--- src/rtl/vend_pkg.sv ---
// Shared state encoding and default parameters for the vending machine controller.
package vend_pkg;

  typedef enum logic [1:0] {
    IDLE     = 2'd0,
    CREDIT   = 2'd1,
    DISPENSE = 2'd2,
    REFUND   = 2'd3
  } state_t;

  localparam int CREDIT_W_DEF   = 8;
  localparam int N_ITEMS_DEF    = 4;
  localparam int PRICE_DEF      = 25;
  localparam int STOCK_INIT_DEF = 7;
  localparam int TIMEOUT_DEF    = 16;

endpackage

--- src/rtl/vend_stock.sv ---
// Per-item stock counters: reload on restock, single decrement per cycle, empty flags.
module vend_stock
  import vend_pkg::*;
#(
  parameter int N_ITEMS    = N_ITEMS_DEF,
  parameter int STOCK_INIT = STOCK_INIT_DEF,
  parameter int SEL_W      = (N_ITEMS > 1) ? $clog2(N_ITEMS) : 1
) (
  input  logic               clk,
  input  logic               reset,
  input  logic               restock,
  input  logic               dec_valid,
  input  logic [SEL_W-1:0]   dec_id,
  output logic [N_ITEMS-1:0] empty
);

  localparam int CNT_W = (STOCK_INIT > 0) ? $clog2(STOCK_INIT + 1) : 1;
  localparam logic [CNT_W-1:0] INIT_C = CNT_W'(STOCK_INIT);

  logic [CNT_W-1:0] stock_r [N_ITEMS];

  // Counter update; restock overrides a coincident decrement
  always_ff @(posedge clk) begin
    if (reset || restock) begin
      for (int i = 0; i < N_ITEMS; i++) begin
        stock_r[i] <= INIT_C;
      end
    end else begin
      for (int i = 0; i < N_ITEMS; i++) begin
        if (dec_valid && (dec_id == SEL_W'(i)) && (stock_r[i] != {CNT_W{1'b0}})) begin
          stock_r[i] <= stock_r[i] - CNT_W'(1);
        end
      end
    end
  end

  // Empty flags decoded from the registered counters
  always_comb begin
    empty = {N_ITEMS{1'b0}};
    for (int i = 0; i < N_ITEMS; i++) begin
      empty[i] = (stock_r[i] == {CNT_W{1'b0}});
    end
  end

endmodule

--- src/rtl/vend_ctrl.sv ---
// Vending machine controller: coin credit, selection, dispense with timeout, and refund.
module vend_ctrl
  import vend_pkg::*;
#(
  parameter int CREDIT_W   = CREDIT_W_DEF,
  parameter int N_ITEMS    = N_ITEMS_DEF,
  parameter int PRICE      = PRICE_DEF,
  parameter int STOCK_INIT = STOCK_INIT_DEF,
  parameter int TIMEOUT    = TIMEOUT_DEF,
  localparam int SEL_W     = (N_ITEMS > 1) ? $clog2(N_ITEMS) : 1
) (
  input  logic                clk,
  input  logic                reset,
  input  logic                coin_valid,
  input  logic [CREDIT_W-1:0] coin_value,
  input  logic                cancel,
  input  logic                sel_valid,
  input  logic [SEL_W-1:0]    sel_id,
  input  logic                received,
  input  logic                restock,
  output logic                flash,
  output logic                drink_valid,
  output logic [SEL_W-1:0]    drink_id,
  output logic                change_valid,
  output logic [CREDIT_W-1:0] change_amount,
  output logic                coin_reject,
  output logic                sel_err,
  output logic [CREDIT_W-1:0] credit
);

  localparam int TMO_W = $clog2(TIMEOUT + 1);
  localparam logic [CREDIT_W-1:0] PRICE_C    = CREDIT_W'(PRICE);
  localparam logic [CREDIT_W-1:0] CREDIT_MAX = {CREDIT_W{1'b1}};
  localparam logic [TMO_W-1:0]    TMO_LAST   = TMO_W'(TIMEOUT - 1);
  localparam logic [SEL_W:0]      N_ITEMS_C  = (SEL_W + 1)'(N_ITEMS);

  state_t              state_r, state_nxt_s;
  logic [CREDIT_W-1:0] credit_r, credit_nxt_s;
  logic [SEL_W-1:0]    drink_id_r, drink_id_nxt_s;
  logic [TMO_W-1:0]    tmo_r, tmo_nxt_s;
  logic                coin_reject_r, coin_reject_nxt_s;
  logic                sel_err_r, sel_err_nxt_s;
  logic [CREDIT_W:0]   coin_sum_s, tmo_sum_s;
  logic [CREDIT_W-1:0] acc_s, tmo_credit_s;
  logic                sel_ok_s;
  logic                dec_valid_s;
  logic [N_ITEMS-1:0]  empty_s;

  vend_stock #(
    .N_ITEMS    (N_ITEMS),
    .STOCK_INIT (STOCK_INIT),
    .SEL_W      (SEL_W)
  ) u_stock (
    .clk       (clk),
    .reset     (reset),
    .restock   (restock),
    .dec_valid (dec_valid_s),
    .dec_id    (sel_id),
    .empty     (empty_s)
  );

  // Credit datapath: coin added first, saturating timeout credit, purchase eligibility
  always_comb begin
    coin_sum_s = {1'b0, credit_r} + {1'b0, coin_value};
    if (coin_valid && !coin_sum_s[CREDIT_W]) begin
      acc_s = coin_sum_s[CREDIT_W-1:0];
    end else begin
      acc_s = credit_r;
    end
    tmo_sum_s = {1'b0, acc_s} + {1'b0, PRICE_C};
    if (tmo_sum_s[CREDIT_W]) begin
      tmo_credit_s = CREDIT_MAX;
    end else begin
      tmo_credit_s = tmo_sum_s[CREDIT_W-1:0];
    end
    if ({1'b0, sel_id} < N_ITEMS_C) begin
      sel_ok_s = !empty_s[sel_id] && (acc_s >= PRICE_C);
    end else begin
      sel_ok_s = 1'b0;
    end
  end

  // Next-state and next-register values
  always_comb begin
    state_nxt_s       = state_r;
    credit_nxt_s      = credit_r;
    drink_id_nxt_s    = drink_id_r;
    tmo_nxt_s         = tmo_r;
    coin_reject_nxt_s = coin_valid && coin_sum_s[CREDIT_W];
    sel_err_nxt_s     = 1'b0;
    dec_valid_s       = 1'b0;
    case (state_r)
      IDLE: begin
        credit_nxt_s = acc_s;
        if (coin_valid && (coin_value != {CREDIT_W{1'b0}})) begin
          state_nxt_s = CREDIT;
        end else begin
          state_nxt_s = IDLE;
        end
      end
      CREDIT: begin
        credit_nxt_s = acc_s;
        if (cancel) begin
          state_nxt_s = REFUND;
        end else if (sel_valid) begin
          if (sel_ok_s) begin
            credit_nxt_s   = acc_s - PRICE_C;
            dec_valid_s    = 1'b1;
            drink_id_nxt_s = sel_id;
            tmo_nxt_s      = {TMO_W{1'b0}};
            state_nxt_s    = DISPENSE;
          end else begin
            sel_err_nxt_s = 1'b1;
          end
        end else begin
          state_nxt_s = CREDIT;
        end
      end
      DISPENSE: begin
        credit_nxt_s = acc_s;
        tmo_nxt_s    = tmo_r + TMO_W'(1);
        if (received) begin
          if (acc_s != {CREDIT_W{1'b0}}) begin
            state_nxt_s = REFUND;
          end else begin
            state_nxt_s = IDLE;
          end
        end else if (tmo_r == TMO_LAST) begin
          credit_nxt_s = tmo_credit_s;
          state_nxt_s  = REFUND;
        end else begin
          state_nxt_s = DISPENSE;
        end
      end
      REFUND: begin
        coin_reject_nxt_s = coin_valid;
        credit_nxt_s      = {CREDIT_W{1'b0}};
        state_nxt_s       = IDLE;
      end
      default: begin
        credit_nxt_s = {CREDIT_W{1'b0}};
        state_nxt_s  = IDLE;
      end
    endcase
  end

  // State and output registers
  always_ff @(posedge clk) begin
    if (reset) begin
      state_r       <= IDLE;
      credit_r      <= {CREDIT_W{1'b0}};
      drink_id_r    <= {SEL_W{1'b0}};
      tmo_r         <= {TMO_W{1'b0}};
      coin_reject_r <= 1'b0;
      sel_err_r     <= 1'b0;
    end else begin
      state_r       <= state_nxt_s;
      credit_r      <= credit_nxt_s;
      drink_id_r    <= drink_id_nxt_s;
      tmo_r         <= tmo_nxt_s;
      coin_reject_r <= coin_reject_nxt_s;
      sel_err_r     <= sel_err_nxt_s;
    end
  end

  assign flash         = (state_r == IDLE);
  assign drink_valid   = (state_r == DISPENSE);
  assign drink_id      = drink_valid ? drink_id_r : {SEL_W{1'b0}};
  assign change_valid  = (state_r == REFUND);
  assign change_amount = change_valid ? credit_r : {CREDIT_W{1'b0}};
  assign coin_reject   = coin_reject_r;
  assign sel_err       = sel_err_r;
  assign credit        = credit_r;

endmodule

--- config.mk ---
export PLATFORM = ihp-sg13g2
export DESIGN_NAME = vend_ctrl
export DESIGN_NICKNAME = d
export VERILOG_FILES = /design/src/rtl/vend_pkg.sv /design/src/rtl/vend_stock.sv /design/src/rtl/vend_ctrl.sv
export SDC_FILE = /design/constraint.sdc
export NUM_CORES = 1
export LEC_CHECK = 0
export BUFFER_PORTS_ARGS = -buffer_cell sg13g2_buf_4
export CAP_MARGIN = 30
export CORE_ASPECT_RATIO = 0.8
export CORE_MARGIN = 17
export CORE_UTILIZATION = 35
export CTS_BUF_LIST = sg13g2_buf_8
export DETAILED_ROUTE_END_ITERATION = 12
export GPL_TIMING_DRIVEN = 0
export PLACE_DENSITY = 0.63
export SYNTH_ARGS = -nofsm -noshare
export SYNTH_HDL_FRONTEND = slang
export SYNTH_SLANG_ARGS = --single-unit
export TNS_END_PERCENT = 100
--- constraint.sdc ---
create_clock -name clk -period 6.4 [get_ports clk]
set_clock_uncertainty 0.2 [all_clocks]
set_input_delay 1.28 -clock clk [delete_from_list [all_inputs] [get_ports clk]]
set_output_delay 1.28 -clock clk [all_outputs]
set_load 0.03 [all_outputs]
# ---- Word level (Yosys, flattened, before mapping)
# Memories as Yosys holds them, arrays and structs flattened.
# Index checks and enable logic that the tools add are counted.
# Widths: inputs -> output; s select.
dict set report word_totals {
  reg_bits 19
  ramBits 12
  out_inout_bits 23
  elab_cells 114
  mem_count 1
}
# memory words word_bits read_ports rd_clocked_by_memory_dff write_ports line_no
set memory_table {}
lappend memory_table {u_stock.stock_r 4 3 4 0 4 vend_stock.sv:20} ;# logic [CNT_W-1:0] stock_r [N_ITEMS];
dict set report op_classes {
  addsub 8
  n_lt_le_gt_ge 2
  n_eq_ne 11
  mux 48
  n_bitwise 7
  n_reduce_logical 31
}
# op count
set op_table {}
lappend op_table {{$mux 8} 8}
lappend op_table {{$pmux 8 s4} 1}
lappend op_table {{$mux 1} 23}
lappend op_table {{$reduce_bool 8->1} 2}
lappend op_table {{$mux 5} 3}
lappend op_table {{$logic_and 1x1->1} 12}
lappend op_table {{$logic_not 3->1} 4}
lappend op_table {{$mux 2} 6}
lappend op_table {{$mux 3} 4}
lappend op_table {{$reduce_bool 3->1} 4}
lappend op_table {{$sub 3x1->3 const B} 4}
lappend op_table {{$pmux 5 s2} 1}
lappend op_table {{$add 8x5->9 const B} 1}
lappend op_table {{$add 8x8->9} 1}
lappend op_table {{$eq 2x2->1 const B} 4}
lappend op_table {{$ge 8x5->1 const B} 1}
lappend op_table {{$pmux 2 s4} 1}
lappend op_table {{$reduce_and 4->1} 2}
lappend op_table {{$sub 8x5->8 const B} 1}
lappend op_table {{$ne 2x2->1 const B} 3}
lappend op_table {{$add 5x1->5 const B} 1}
lappend op_table {{$eq 5x4->1 const B} 1}
lappend op_table {{$eq 2x1->1 const B} 2}
lappend op_table {{$logic_not 2->1} 2}
lappend op_table {{9 further kinds} 15}

# ---- Longest topological paths before layout
# Gate-level depths: netlist of run 1.
dict set report depth {
  depth_word 16
  mapped_depth 16
  depth_no_buf 10
}

# ---- By module
# Synthesis of run 1 repeated with hierarchy kept, for this count alone.
dict set report hier_totals {
  hier_cells 400
  hier_area_um2 5196.1
}
# mod instances cells_per_inst area_each_um2
set modules_own_cells {}
lappend modules_own_cells {vend_ctrl 1 340 4154.7}
lappend modules_own_cells {vend_stock 1 60 1041.5}

# ---- Worst setup path after synthesis of run 1
# OpenSTA, ideal clock, no wires.
dict set report synth_path {
  path_type {in2reg}
  from {input port coin_value[0]}
  to {register credit_r[5] (netlist: credit[5])}
  t_arrival_ns 2.978
  required_ns 6.059
  setup_slack_ns 3.081
  cell_stages 15
  path_cell_list {buf_2 > a21o_1 > a221oi_1 > buf_2 > or3_1 > buf_4 > a21o_1 > buf_2 > nor3_1 > or2_1 > buf_2 > a221oi_1 > a221oi_1 > nand2b_1 > nor4_1}
}
dict set report synth_via {
  elab_chain_cells 10
}
# item line_no
set synth_lines {}
lappend synth_lines {{from (decl)} vend_ctrl.sv:15} ;# input logic [CREDIT_W-1:0] coin_value,
lappend synth_lines {{$add 8x8->9 (*)} vend_ctrl.sv:64} ;# coin_sum_s = {1'b0, credit_r} + {1'b0, coin_value};
lappend synth_lines {{$logic_not 1->1} vend_ctrl.sv:65} ;# if (coin_valid && !coin_sum_s[CREDIT_W]) begin
lappend synth_lines {{$logic_and 1x1->1} vend_ctrl.sv:65}
lappend synth_lines {{$mux 8 (*)} vend_ctrl.sv:65}
lappend synth_lines {{$ge 8x5->1} vend_ctrl.sv:77} ;# sel_ok_s = !empty_s[sel_id] && (acc_s >= PRICE_C);
lappend synth_lines {{$logic_and 1x1->1} vend_ctrl.sv:77}
lappend synth_lines {{$mux 8} vend_ctrl.sv:106} ;# if (sel_ok_s) begin
lappend synth_lines {{$mux 8} vend_ctrl.sv:105} ;# end else if (sel_valid) begin
lappend synth_lines {{$mux 8} vend_ctrl.sv:103} ;# if (cancel) begin
lappend synth_lines {{$pmux 8 s4 (*)} vend_ctrl.sv:92} ;# case (state_r)
lappend synth_lines {{to (signal assigned)} vend_ctrl.sv:151} ;# credit_r <= {CREDIT_W{1'b0}};
lappend synth_lines {{to (signal assigned)} vend_ctrl.sv:158} ;# credit_r <= credit_nxt_s;
lappend synth_lines {{to (decl)} vend_ctrl.sv:38} ;# logic [CREDIT_W-1:0] credit_r, credit_nxt_s;
# Every way passes the cells marked *; elsewhere a longest branch is shown, timed or not.
# A chain may end at the register's enable or synchronous reset.

==> results_tabular.tex, run 1 <==
\begin{tabular}{lr}
\hline
Metric & Value \\
\hline
\multicolumn{2}{l}{\textbf{Placement}} \\
\quad RD Place Congestion & between 0.4 and 0.5 \\
\quad Inst Count DP & about 530 \\
\quad Placed inst area & approximately 6300 µm² \\
\quad Estimated wirelength of the detail-placed design & a little over 10 mm \\
\quad PortBufs & 32 \\
\multicolumn{2}{l}{\textbf{Finish}} \\
\quad Number of fillers in the final layout & 1021 \\
\quad Cell area after layout & 6530 µm² \\
\quad Area added between synthesis and finish & 19.5\% \\
\quad Count of non-filler cells in the finished layout & around 540 \\
\quad Net count, final & about 550 \\
\quad Diode count & 0 \\
\quad Proportion of layout cells with a drive suffix above 1 & 0.105 \\
\multicolumn{2}{l}{\textbf{Power and ir drop}} \\
\quad Internal power & 559 µW \\
\quad Combinational Power Share & 0.478 \\
\quad Power density over the cells & between 100 and 150 nW/µm² \\
\quad Clock power frac & 0.183 \\
\quad Total leakage power & between 0.5 and 0.6 µW \\
\quad Sw Ratio & 0.360 \\
\quad Psw & 315 µW \\
\quad Worst voltage drop across the vdd grid & $\sim$2.9 mV \\
\quad Overall power & approximately 870 µW \\
\quad Sequential cell fraction of total power & 0.339 \\
\multicolumn{2}{l}{\textbf{Timing}} \\
\quad Unrepaired setup endpoints after global routing & no \\
\quad Remaining max-slew budget at the tightest pin & 0.864 \\
\quad Final-report setup violation count & 0 \\
\quad Number of hold violations in the final report & 0 \\
\quad Pins over their fanout limit & 0 \\
\quad Period utilization & 0.615 \\
\quad Final TNS setup & 0 ns \\
\quad Final Max Slew Viols & 0 \\
\quad Slew @ Worst Pin & around 0.34 ns \\
\quad Highest attainable clock frequency & 0.254 GHz \\
\quad Min Clock Period, post-route & 3.94 ns \\
\multicolumn{2}{l}{\textbf{Clocking}} \\
\quad CTS H-tree depth & 3 \\
\quad Source-to-sink clock delay at the later pin of the worst-skew pair & roughly 0.17 ns \\
\quad Max Buffers Root-to-Sink & 2 \\
\quad Setup fix buffers added after clock tree synthesis & 0 \\
\quad Clock buffers created by TritonCTS & 9 \\
\quad Clk pin slew, worst setup/hold paths & roughly 0.020 ns \\
\quad Sink Count & 31 \\
\quad Number of hold buffers added after CTS & 0 \\
\quad Root cell of the clock tree & sg13g2\_buf\_8 \\
\quad TritonCTS clock tree & done \\
\quad Cells resized by post-CTS repair & 0 \\
\multicolumn{2}{l}{\textbf{Yosys}} \\
\quad Synthesized instance count & 440 \\
\quad Post-synthesis register bit count & 31 \\
\quad Synth Area per Inst & between 10 and 15 µm² \\
\quad Area of the mapped netlist & 5460 µm² \\
\quad Top-area cell type share of the netlist area & 0.278 \\
\quad Count of synthesis-stage warnings from yosys & 1 \\
\quad Distinct cell type count after synthesis & 32 \\
\quad Share of the yosys chip area belonging to registers & 0.278 \\
\quad Cell taking the most area after synthesis & sg13g2\_dfrbpq\_1 \\
\quad Dominant cells by area after synthesis & sg13g2\_dfrbpq\_1 28\%, sg13g2\_a21oi\_1 5.8\%, sg13g2\_nand2\_1 5.7\% \\
\multicolumn{2}{l}{\textbf{Drt}} \\
\quad Remaining DRCs & 0 \\
\quad Wire length after detailed routing & around 13 mm \\
\quad Iteration-0 DRC Markers & 278 \\
\quad Wire length on Metal4 & $\sim$280 µm \\
\quad Average detailed-routed wire length per instance & between 20 and 25 µm \\
\quad Number of nets with antenna violations after detailed routing & 0 \\
\quad Length of routed wiring on Metal2 & $\sim$6.4 mm \\
\quad Routed length on Metal3 & 5.87 mm \\
\quad Number of optimization iterations in the first detailed-route pass & 4 \\
\quad Via count of the routed design & 3258 \\
\quad Post-DR vias/cell & $\sim$6 \\
\multicolumn{2}{l}{\textbf{Critical path}} \\
\quad R2R Path Start & credit[1] \\
\quad Start-to-end type of the worst setup path & input port to flip-flop \\
\quad Sort of element at the end of the critical path & flip-flop \\
\quad Required @ worst endpoint & 6.25 ns \\
\quad Count of cells along the worst register-to-register path & 19 \\
\quad Largest fanout on the critical path & 8 \\
\quad R2r setup slk & roughly 3.3 ns \\
\quad End of the worst register-to-register path & u\_stock.stock\_r[0][1] \\
\quad Startpoint Class & input port \\
\quad Worst Path Arrival & 3.78 ns \\
\multicolumn{2}{l}{\textbf{Floorplanning}} \\
\quad Die area & roughly 25000 µm² \\
\quad Floorplan core area & approximately 15000 µm² \\
\quad \# rows & 29 \\
\quad Horizontal extent of the die & about 170 µm \\
\quad Starting density of the core & 0.358 \\
\quad Die extent in y & roughly 150 µm \\
\quad I/O pins & 40 \\
\quad TAP cells & 0 \\
\multicolumn{2}{l}{\textbf{Status}} \\
\quad Run status & finished clean \\
\multicolumn{2}{l}{\textbf{GRT}} \\
\quad Overall track demand over capacity in global routing & 0.0696 \\
\quad Vias in the first global route & about 3400 \\
\quad Initial antenna violation count & 0 \\
\quad Grt total ovfl & 0 \\
\quad Largest net degree at the start of global routing & 9 \\
\quad Global-route wire length before repair & 20.8 mm \\
\multicolumn{2}{l}{\textbf{Hold path}} \\
\quad Class of the tightest hold or removal check & flip-flop to flip-flop \\
\quad Worst Hold Path EP & u\_stock.stock\_r[0][2] \\
\quad Cells on Worst Hold Path & 2 \\
\quad Source of the worst hold timing path & u\_stock.stock\_r[0][2] \\
\multicolumn{2}{l}{\textbf{Job}} \\
\quad Count of max-cap constraint violations & 0 \\
\hline
\end{tabular}
[cells in the final DEF, fill, tap and decap left out, types with 11 or more instances in the layout]
cell type,n
sg13g2_nand2b_1,17
sg13g2_nand4_1,15
sg13g2_nor2_1,34
sg13g2_dfrbpq_1,31
sg13g2_nor3_1,24
sg13g2_or2_1,14
sg13g2_and2_1,21
sg13g2_inv_1,17
sg13g2_nand2_1,43
sg13g2_buf_4,35
sg13g2_buf_8,11
sg13g2_buf_1,48
sg13g2_o21ai_1,26
sg13g2_tiehi,31
sg13g2_a21oi_1,35
sg13g2_xnor2_1,12
sg13g2_a21o_1,15
sg13g2_nand3_1,30
[flip-flops by register name, indices dropped and copies added (netlist names)]
name             cells
coin_reject          1
credit               8
drink_id_r           2
sel_err              1
state_r              2
tmo_r                5
u_stock.stock_r     12
[cell type report]
| type | count | area (µm²) | area share |
|---|---|---|---|
| plain buffers | 38 | 345 | 0.0528 |
| clock buffers | 9 | 212 | 0.0325 |
| clock inverters | 1 | 5.44 | 0.000834 |
| inverters | 16 | 87.1 | 0.0133 |
| multi-input cells | 354 | 3500 | 0.537 |
| flip-flops and latches | 31 | 1520 | 0.233 |
| tie cells | 31 | 225 | 0.0345 |
| repair buffers | 55 | 631 | 0.0967 |
[cell families (layout without fill, tap and decap cells)]
group,after synthesis,in the layout,share of synthesized area
AOI/OAI and AO/OA,91,91,0.171
other,1,31,0.00133
xor gates and xnor gates,20,20,0.0532
and+or+nand+nor,236,236,0.394
muxes,7,7,0.0233
buffers and inverters,54,119,0.0791
DFF,31,31,0.278
[critical path, cell delays in order]
cell,delay [ns]
sg13g2_buf_2,0.07
sg13g2_buf_1,0.18
sg13g2_xor2_1,0.20
sg13g2_nand3_1,0.22
sg13g2_or3_1,0.20
sg13g2_buf_4,0.08
sg13g2_buf_1,0.14
sg13g2_a21o_1,0.16
sg13g2_a221oi_1,0.27
sg13g2_o21ai_1,0.13
sg13g2_nand3_1,0.07
sg13g2_buf_4,0.11
sg13g2_buf_8,0.08
sg13g2_buf_1,0.17
sg13g2_nand4_1,0.21
sg13g2_xnor2_1,0.13
sg13g2_nand2b_1,0.08
[through the flow]
stage                     hold slack, ns  setup slack, ns  utilization
after global placement            0.0833             2.78        0.402
final                             0.0951             2.46        0.428
after global routing               0.117             2.22        0.428
after floorplan                   0.0715             3.08            -
after detailed placement          0.0895             2.31        0.413
after CTS                         0.0977             2.49        0.428
[cells in the mapped netlist]
master / number
sg13g2_nor3_2: 1
sg13g2_buf_1: 25
sg13g2_o21ai_1: 26
sg13g2_a21oi_2: 1
sg13g2_nand2b_1: 17
sg13g2_inv_1: 16
sg13g2_nor2b_1: 4
sg13g2_nand3b_1: 6
sg13g2_or4_1: 2
sg13g2_dfrbpq_1: 31
sg13g2_a22oi_1: 7
sg13g2_nor2_1: 34
sg13g2_and4_1: 3
sg13g2_a21o_1: 15
sg13g2_and2_1: 21
sg13g2_xor2_1: 8
sg13g2_nor4_1: 9
sg13g2_buf_2: 8
sg13g2_tiehi: 1
sg13g2_buf_8: 2
sg13g2_or2_1: 14
sg13g2_nor3_1: 24
sg13g2_a21oi_1: 35
sg13g2_a221oi_1: 7
sg13g2_nand4_1: 15
sg13g2_or3_1: 7
sg13g2_mux2_1: 7
sg13g2_and3_1: 6
sg13g2_nand2_1: 43
sg13g2_nand3_1: 30
sg13g2_xnor2_1: 12
sg13g2_buf_4: 3
[metal layers]
layer   part of all wire  track usage  vias up
Metal4             0.023     0.000361        0
Metal1                 -            -     1722
Metal5                 0            0        -
Metal2              0.51        0.173     1482
Metal3              0.47        0.112       54
[how the worst max path moves through the flow]
stage	from	endpoint	cells after the start
final	coin_value[4]	u_stock.stock_r[0][1]	17
after global routing	coin_value[4]	u_stock.stock_r[0][1]	17
after floorplan	coin_value[0]	credit[5]	15
after detailed placement	coin_value[4]	u_stock.stock_r[0][1]	17
after CTS	coin_value[4]	u_stock.stock_r[0][1]	17
after global placement	coin_value[5]	credit[2]	13
[power by group through the flow]
stage | registers [µW] | logic, µW | clock network (µW)
floorplan | 311 | 283 | 0
finish | 296 | 418 | 160
detailed placement | 299 | 413 | 0
CTS | 297 | 415 | 165
global placement | 297 | 395 | 0
global route | 299 | 464 | 173
(Power assumes the default switching activity.)
==> run 2, diff against run 1 <==
--- a/config.mk
+++ b/config.mk
@@ -5,6 +5,7 @@
 export SDC_FILE = /design/constraint.sdc
 export NUM_CORES = 1
 export LEC_CHECK = 0
+export ABC_AREA = 1
 export BUFFER_PORTS_ARGS = -buffer_cell sg13g2_buf_4
 export CAP_MARGIN = 30
 export CORE_ASPECT_RATIO = 0.8
@@ -13,7 +14,7 @@
 export CTS_BUF_LIST = sg13g2_buf_8
 export DETAILED_ROUTE_END_ITERATION = 12
 export GPL_TIMING_DRIVEN = 0
-export PLACE_DENSITY = 0.63
+export PLACE_DENSITY = 0.67
 export SYNTH_ARGS = -nofsm -noshare
 export SYNTH_HDL_FRONTEND = slang
 export SYNTH_SLANG_ARGS = --single-unit
==> constraint.sdc (replaced) <==
create_clock -name clk -period 3.6 [get_ports clk]
set_clock_uncertainty 0.2 [all_clocks]
set_input_delay 0.72 -clock clk [delete_from_list [all_inputs] [get_ports clk]]
set_output_delay 0.72 -clock clk [all_outputs]
set_load 0.03 [all_outputs]
==> run 2 against run 1 <==
Non-clock buffer count down 44; first-iteration DRC count shrank 69%; flip-flop and latch count unchanged; area after synthesis fell by 24%; via count down 28%; final cell count down 20%; worst hold slack lost 0.0080 ns; utilization up 2.6 points; sequential power up 70%; clock power is 77% higher; global-route usage decreased by 0.95 points; largest power group is now registers.
==> results_tabular.tex, run 2 <==
\begin{tabular}{lr}
\hline
Metric & Value \\
\hline
\multicolumn{2}{l}{\textbf{Clocking}} \\
\quad Root cell of the clock tree & sg13g2\_buf\_8 (unchanged) \\
\quad Number of hold buffers added after CTS & 0 (unchanged) \\
\quad Setup fix buffers added after clock tree synthesis & 0 (unchanged) \\
\quad Sink Count & 31 (unchanged) \\
\quad CTS H-tree depth & 3 (unchanged) \\
\quad Clock buffers created by TritonCTS & 9 (unchanged) \\
\quad Max Buffers Root-to-Sink & 2 (unchanged) \\
\quad Source-to-sink clock delay at the later pin of the worst-skew pair & 0.17 ns (about the same) \\
\quad TritonCTS clock tree & done (unchanged) \\
\quad Clk pin slew, worst setup/hold paths & 0.02 ns (about the same) \\
\quad Cells resized by post-CTS repair & 0 (unchanged) \\
\multicolumn{2}{l}{\textbf{Critical path}} \\
\quad Count of cells along the worst register-to-register path & 27 (was 19) \\
\quad Cell with the biggest individual delay on the critical path & sg13g2\_o21ai\_1 (was sg13g2\_a221oi\_1) \\
\quad Largest fanout on the critical path & 8 (unchanged) \\
\quad Worst Path Arrival & 3.16 ns (was 3.78 ns) \\
\quad Startpoint Class & input port (unchanged) \\
\quad Buffering stage count on the worst path with inverters included & 3 (was 7) \\
\quad R2r setup slk & 0.67 ns (was 3.31 ns) \\
\quad Sort of element at the end of the critical path & flip-flop (unchanged) \\
\quad Gate family responsible for the most delay along the worst path & simple AND/OR/NAND/NOR gates (was buffers and inverters) \\
\quad Cell seen most often among critical-path stages & sg13g2\_nand2\_2 (was sg13g2\_buf\_1) \\
\quad Required @ worst endpoint & 3.45 ns (was 6.25 ns) \\
\quad Path length in cells of the critical path & 28 (was 17) \\
\quad Worst path max stage delay & 0.23 ns (was 0.27 ns) \\
\quad Start-to-end type of the worst setup path & input port to flip-flop (unchanged) \\
\multicolumn{2}{l}{\textbf{Yosys}} \\
\quad Most frequently used cell type in the post-synthesis netlist & sg13g2\_nand2\_1 (unchanged) \\
\quad Count of synthesis-stage warnings from yosys & 1 (unchanged) \\
\quad Top post-synthesis cells by count & 72 x sg13g2\_nand2\_1, 43 x sg13g2\_inv\_1, 34 x sg13g2\_nor2\_1, 31 x sg13g2\_dfrbpq\_1 (was 43 x sg13g2\_nand2\_1, 35 x sg13g2\_a21oi\_1, 34 x sg13g2\_nor2\_1, 31 x sg13g2\_dfrbpq\_1, 30 x sg13g2\_nand3\_1) \\
\quad Distinct cell type count after synthesis & 25 (was 32) \\
\quad Prevailing post-synth register cell & sg13g2\_dfrbpq\_1 (unchanged) \\
\quad Area of the mapped netlist & 4140 µm² (was 5460 µm²) \\
\quad Share of the yosys chip area belonging to registers & 0.367 (was 0.278) \\
\quad Top-area cell type share of the netlist area & 0.367 (was 0.278) \\
\quad Synthesized instance count & 341 (was 440) \\
\quad Post-synthesis register bit count & 31 (unchanged) \\
\quad Synth Area per Inst & 12.1 µm² (was 12.4 µm²) \\
\quad Dominant cells by area after synthesis & sg13g2\_dfrbpq\_1 37\%, sg13g2\_nand2\_1 13\%, sg13g2\_nor2\_1 6.0\% (was sg13g2\_dfrbpq\_1 28\%, sg13g2\_a21oi\_1 5.8\%, sg13g2\_nand2\_1 5.7\%) \\
\quad Cell taking the most area after synthesis & sg13g2\_dfrbpq\_1 (unchanged) \\
\multicolumn{2}{l}{\textbf{Hold path}} \\
\quad Cells on Worst Hold Path & 2 (unchanged) \\
\quad Class of the tightest hold or removal check & flip-flop to flip-flop (unchanged) \\
\multicolumn{2}{l}{\textbf{Power and ir drop}} \\
\quad Worst voltage drop across the vdd grid & 2.43 mV (was 2.89 mV) \\
\quad Total leakage power & 0.414 µW (was 0.563 µW) \\
\quad Power density over the cells & 219 nW/µm² (was 134 nW/µm²) \\
\multicolumn{2}{l}{\textbf{Drt}} \\
\quad Remaining DRCs & 0 (unchanged) \\
\quad Number of optimization iterations in the first detailed-route pass & 4 (unchanged) \\
\quad Length of routed wiring on Metal2 & 4.07 mm (was 6.36 mm) \\
\quad Average detailed-routed wire length per instance & 20.4 µm (was 23.4 µm) \\
\quad Iteration-0 DRC Markers & 86 (was 278) \\
\quad Number of nets with antenna violations after detailed routing & 0 (unchanged) \\
\quad Routed length on Metal3 & 4.50 mm (was 5.87 mm) \\
\quad Via count of the routed design & 2332 (was 3258) \\
\quad Wire length after detailed routing & 8.71 mm (was 12.5 mm) \\
\quad Post-DR vias/cell & 5.47 (was 6.09) \\
\quad Wire length on Metal4 & 141 µm (was 283 µm) \\
\multicolumn{2}{l}{\textbf{GRT}} \\
\quad Grt total ovfl & 0 (unchanged) \\
\quad Initial antenna violation count & 0 (unchanged) \\
\quad Vias in the first global route & 2366 (was 3382) \\
\quad Overall track demand over capacity in global routing & 0.0601 (was 0.0696) \\
\quad Largest net degree at the start of global routing & 9 (unchanged) \\
\quad Global-route wire length before repair & 14.0 mm (was 20.8 mm) \\
\multicolumn{2}{l}{\textbf{Timing}} \\
\quad Slew @ Worst Pin & 0.340 ns (was 0.342 ns) \\
\quad Final Max Slew Viols & 0 (unchanged) \\
\quad Number of hold violations in the final report & 0 (unchanged) \\
\quad Worst hold slack & 0.0871 ns (was 0.0951 ns) \\
\quad Unrepaired setup endpoints after global routing & no (unchanged) \\
\quad Highest attainable clock frequency & 0.302 GHz \\
\quad Pins over their fanout limit & 0 (unchanged) \\
\quad Period utilization & 0.920 \\
\quad Final TNS setup & 0 ns (unchanged) \\
\quad Final-report setup violation count & 0 (unchanged) \\
\quad Min Clock Period, post-route & between 3 and 4 ns \\
\quad Remaining max-slew budget at the tightest pin & 0.864 (about the same) \\
\multicolumn{2}{l}{\textbf{Floorplanning}} \\
\quad Floorplan core area & 11400 µm² (was 15300 µm²) \\
\quad Die extent in y & 131 µm (was 146 µm) \\
\quad Horizontal extent of the die & 156 µm (was 174 µm) \\
\quad I/O pins & 40 (unchanged) \\
\quad Die area & 20400 µm² (was 25300 µm²) \\
\quad Starting density of the core & 0.362 (was 0.358) \\
\quad \# rows & 25 (was 29) \\
\quad TAP cells & 0 (unchanged) \\
\multicolumn{2}{l}{\textbf{Finish}} \\
\quad Register with the most flip-flops & u\_stock.stock\_r (unchanged) \\
\quad Net count, final & 444 (was 553) \\
\quad Commonest non-fill, non-tap cells in the layout & 72 x sg13g2\_nand2\_1, 44 x sg13g2\_inv\_1, 40 x sg13g2\_buf\_4 (was 48 x sg13g2\_buf\_1, 43 x sg13g2\_nand2\_1, 35 x sg13g2\_buf\_4, 35 x sg13g2\_a21oi\_1, 34 x sg13g2\_nor2\_1) \\
\quad Proportion of layout cells with a drive suffix above 1 & 0.176 (was 0.105) \\
\quad Number of fillers in the final layout & 722 (was 1021) \\
\quad Commonest non-fill, non-tap cell in the layout & sg13g2\_nand2\_1 (was sg13g2\_buf\_1) \\
\quad Area added between synthesis and finish & 25.3\% (was 19.5\%) \\
\quad Flip-flop count of the largest register after layout & 12 (unchanged) \\
\quad Footprint of the flip-flops and latches & 1520 µm² (unchanged) \\
\quad Multi-input gate area & 2340 µm² (was 3500 µm²) \\
\quad Diode count & 0 (unchanged) \\
\multicolumn{2}{l}{\textbf{Placement}} \\
\quad Estimated wirelength of the detail-placed design & 7.13 mm (was 10.1 mm) \\
\quad PortBufs & 39 (was 32) \\
\quad RD Place Congestion & 0.513 (was 0.472) \\
\multicolumn{2}{l}{\textbf{Status}} \\
\quad Run status & finished clean (unchanged) \\
\multicolumn{2}{l}{\textbf{Job}} \\
\quad Count of max-cap constraint violations & 0 (unchanged) \\
\hline
\end{tabular}
## run 2: cell count changes after synthesis, moves of 19 or more
| cell | delta |
|---|---|
| sg13g2_nor3_1 | -19 |
| sg13g2_and2_1 | -19 |
| sg13g2_nand2_1 | +29 |
| sg13g2_inv_1 | +27 |
| sg13g2_buf_1 | -22 |
| sg13g2_nand2_2 | +19 |
## run 2: logic make-up after synthesis
| family | share of synthesized area |
|---|---|
| simple gates | 0.382 |
| compound gates | 0.136 |
| buf+inv | 0.0671 |
| flops | 0.367 |
| xor+xnor | 0.0456 |
| other cells | 0.00175 |
## run 2: worst min-delay path, stage by stage, from the launching register on
cell	delay, ns
sg13g2_dfrbpq_1	0.17
sg13g2_nand2_1	0.04
sg13g2_nand2_1	0.04
## run 2: worst paths after layout
| kind | from | end |
|---|---|---|
| setup / recovery | coin_value[0] | u_stock.stock_r[0][8] |
| hold / removal | u_stock.stock_r[0][11] | u_stock.stock_r[0][11] |
| setup reg to reg | credit[0] | u_stock.stock_r[0][8] |
| hold reg to reg | u_stock.stock_r[0][11] | u_stock.stock_r[0][11] |
## run 2: stage by stage
stage	cells	utilization	total power (µW)	cell area, µm²	setup WS (ns)
after detailed placement	416	0.434	855	4970	0.125
after floorplan	371	-	752	4360	0.775
final	426	0.453	1140	5180	0.287
after global placement	410	0.431	844	4920	0.385
after CTS	426	0.453	1140	5180	0.303
after global routing	426	0.453	1200	5180	0.0592
## run 2: area by class of cell
| class | count | area share |
|---|---|---|
| clock inverter | 1 | 0.00105 |
| tie | 31 | 0.0434 |
| timing repair buffer | 45 | 0.118 |
| inverter | 44 | 0.0466 |
| multi-input combinational | 261 | 0.450 |
| buffer | 4 | 0.00700 |
| sequential | 31 | 0.293 |
| clock buffer | 9 | 0.0410 |
## run 2: layer usage
layer	part of all wire	global-route usage
Metal2	0.47	0.129
Metal3	0.52	0.113
Metal4	0.016	0
Metal5	0	0
## run 2: power breakdown
| group | total [µW] | switching, µW | internal (µW) |
|---|---|---|---|
| Combinational | 350 | 215 | 135 |
| Sequential | 504 | 20.4 | 484 |
| Clock | 283 | 99.4 | 184 |
| Total | 1140 | 335 | 802 |
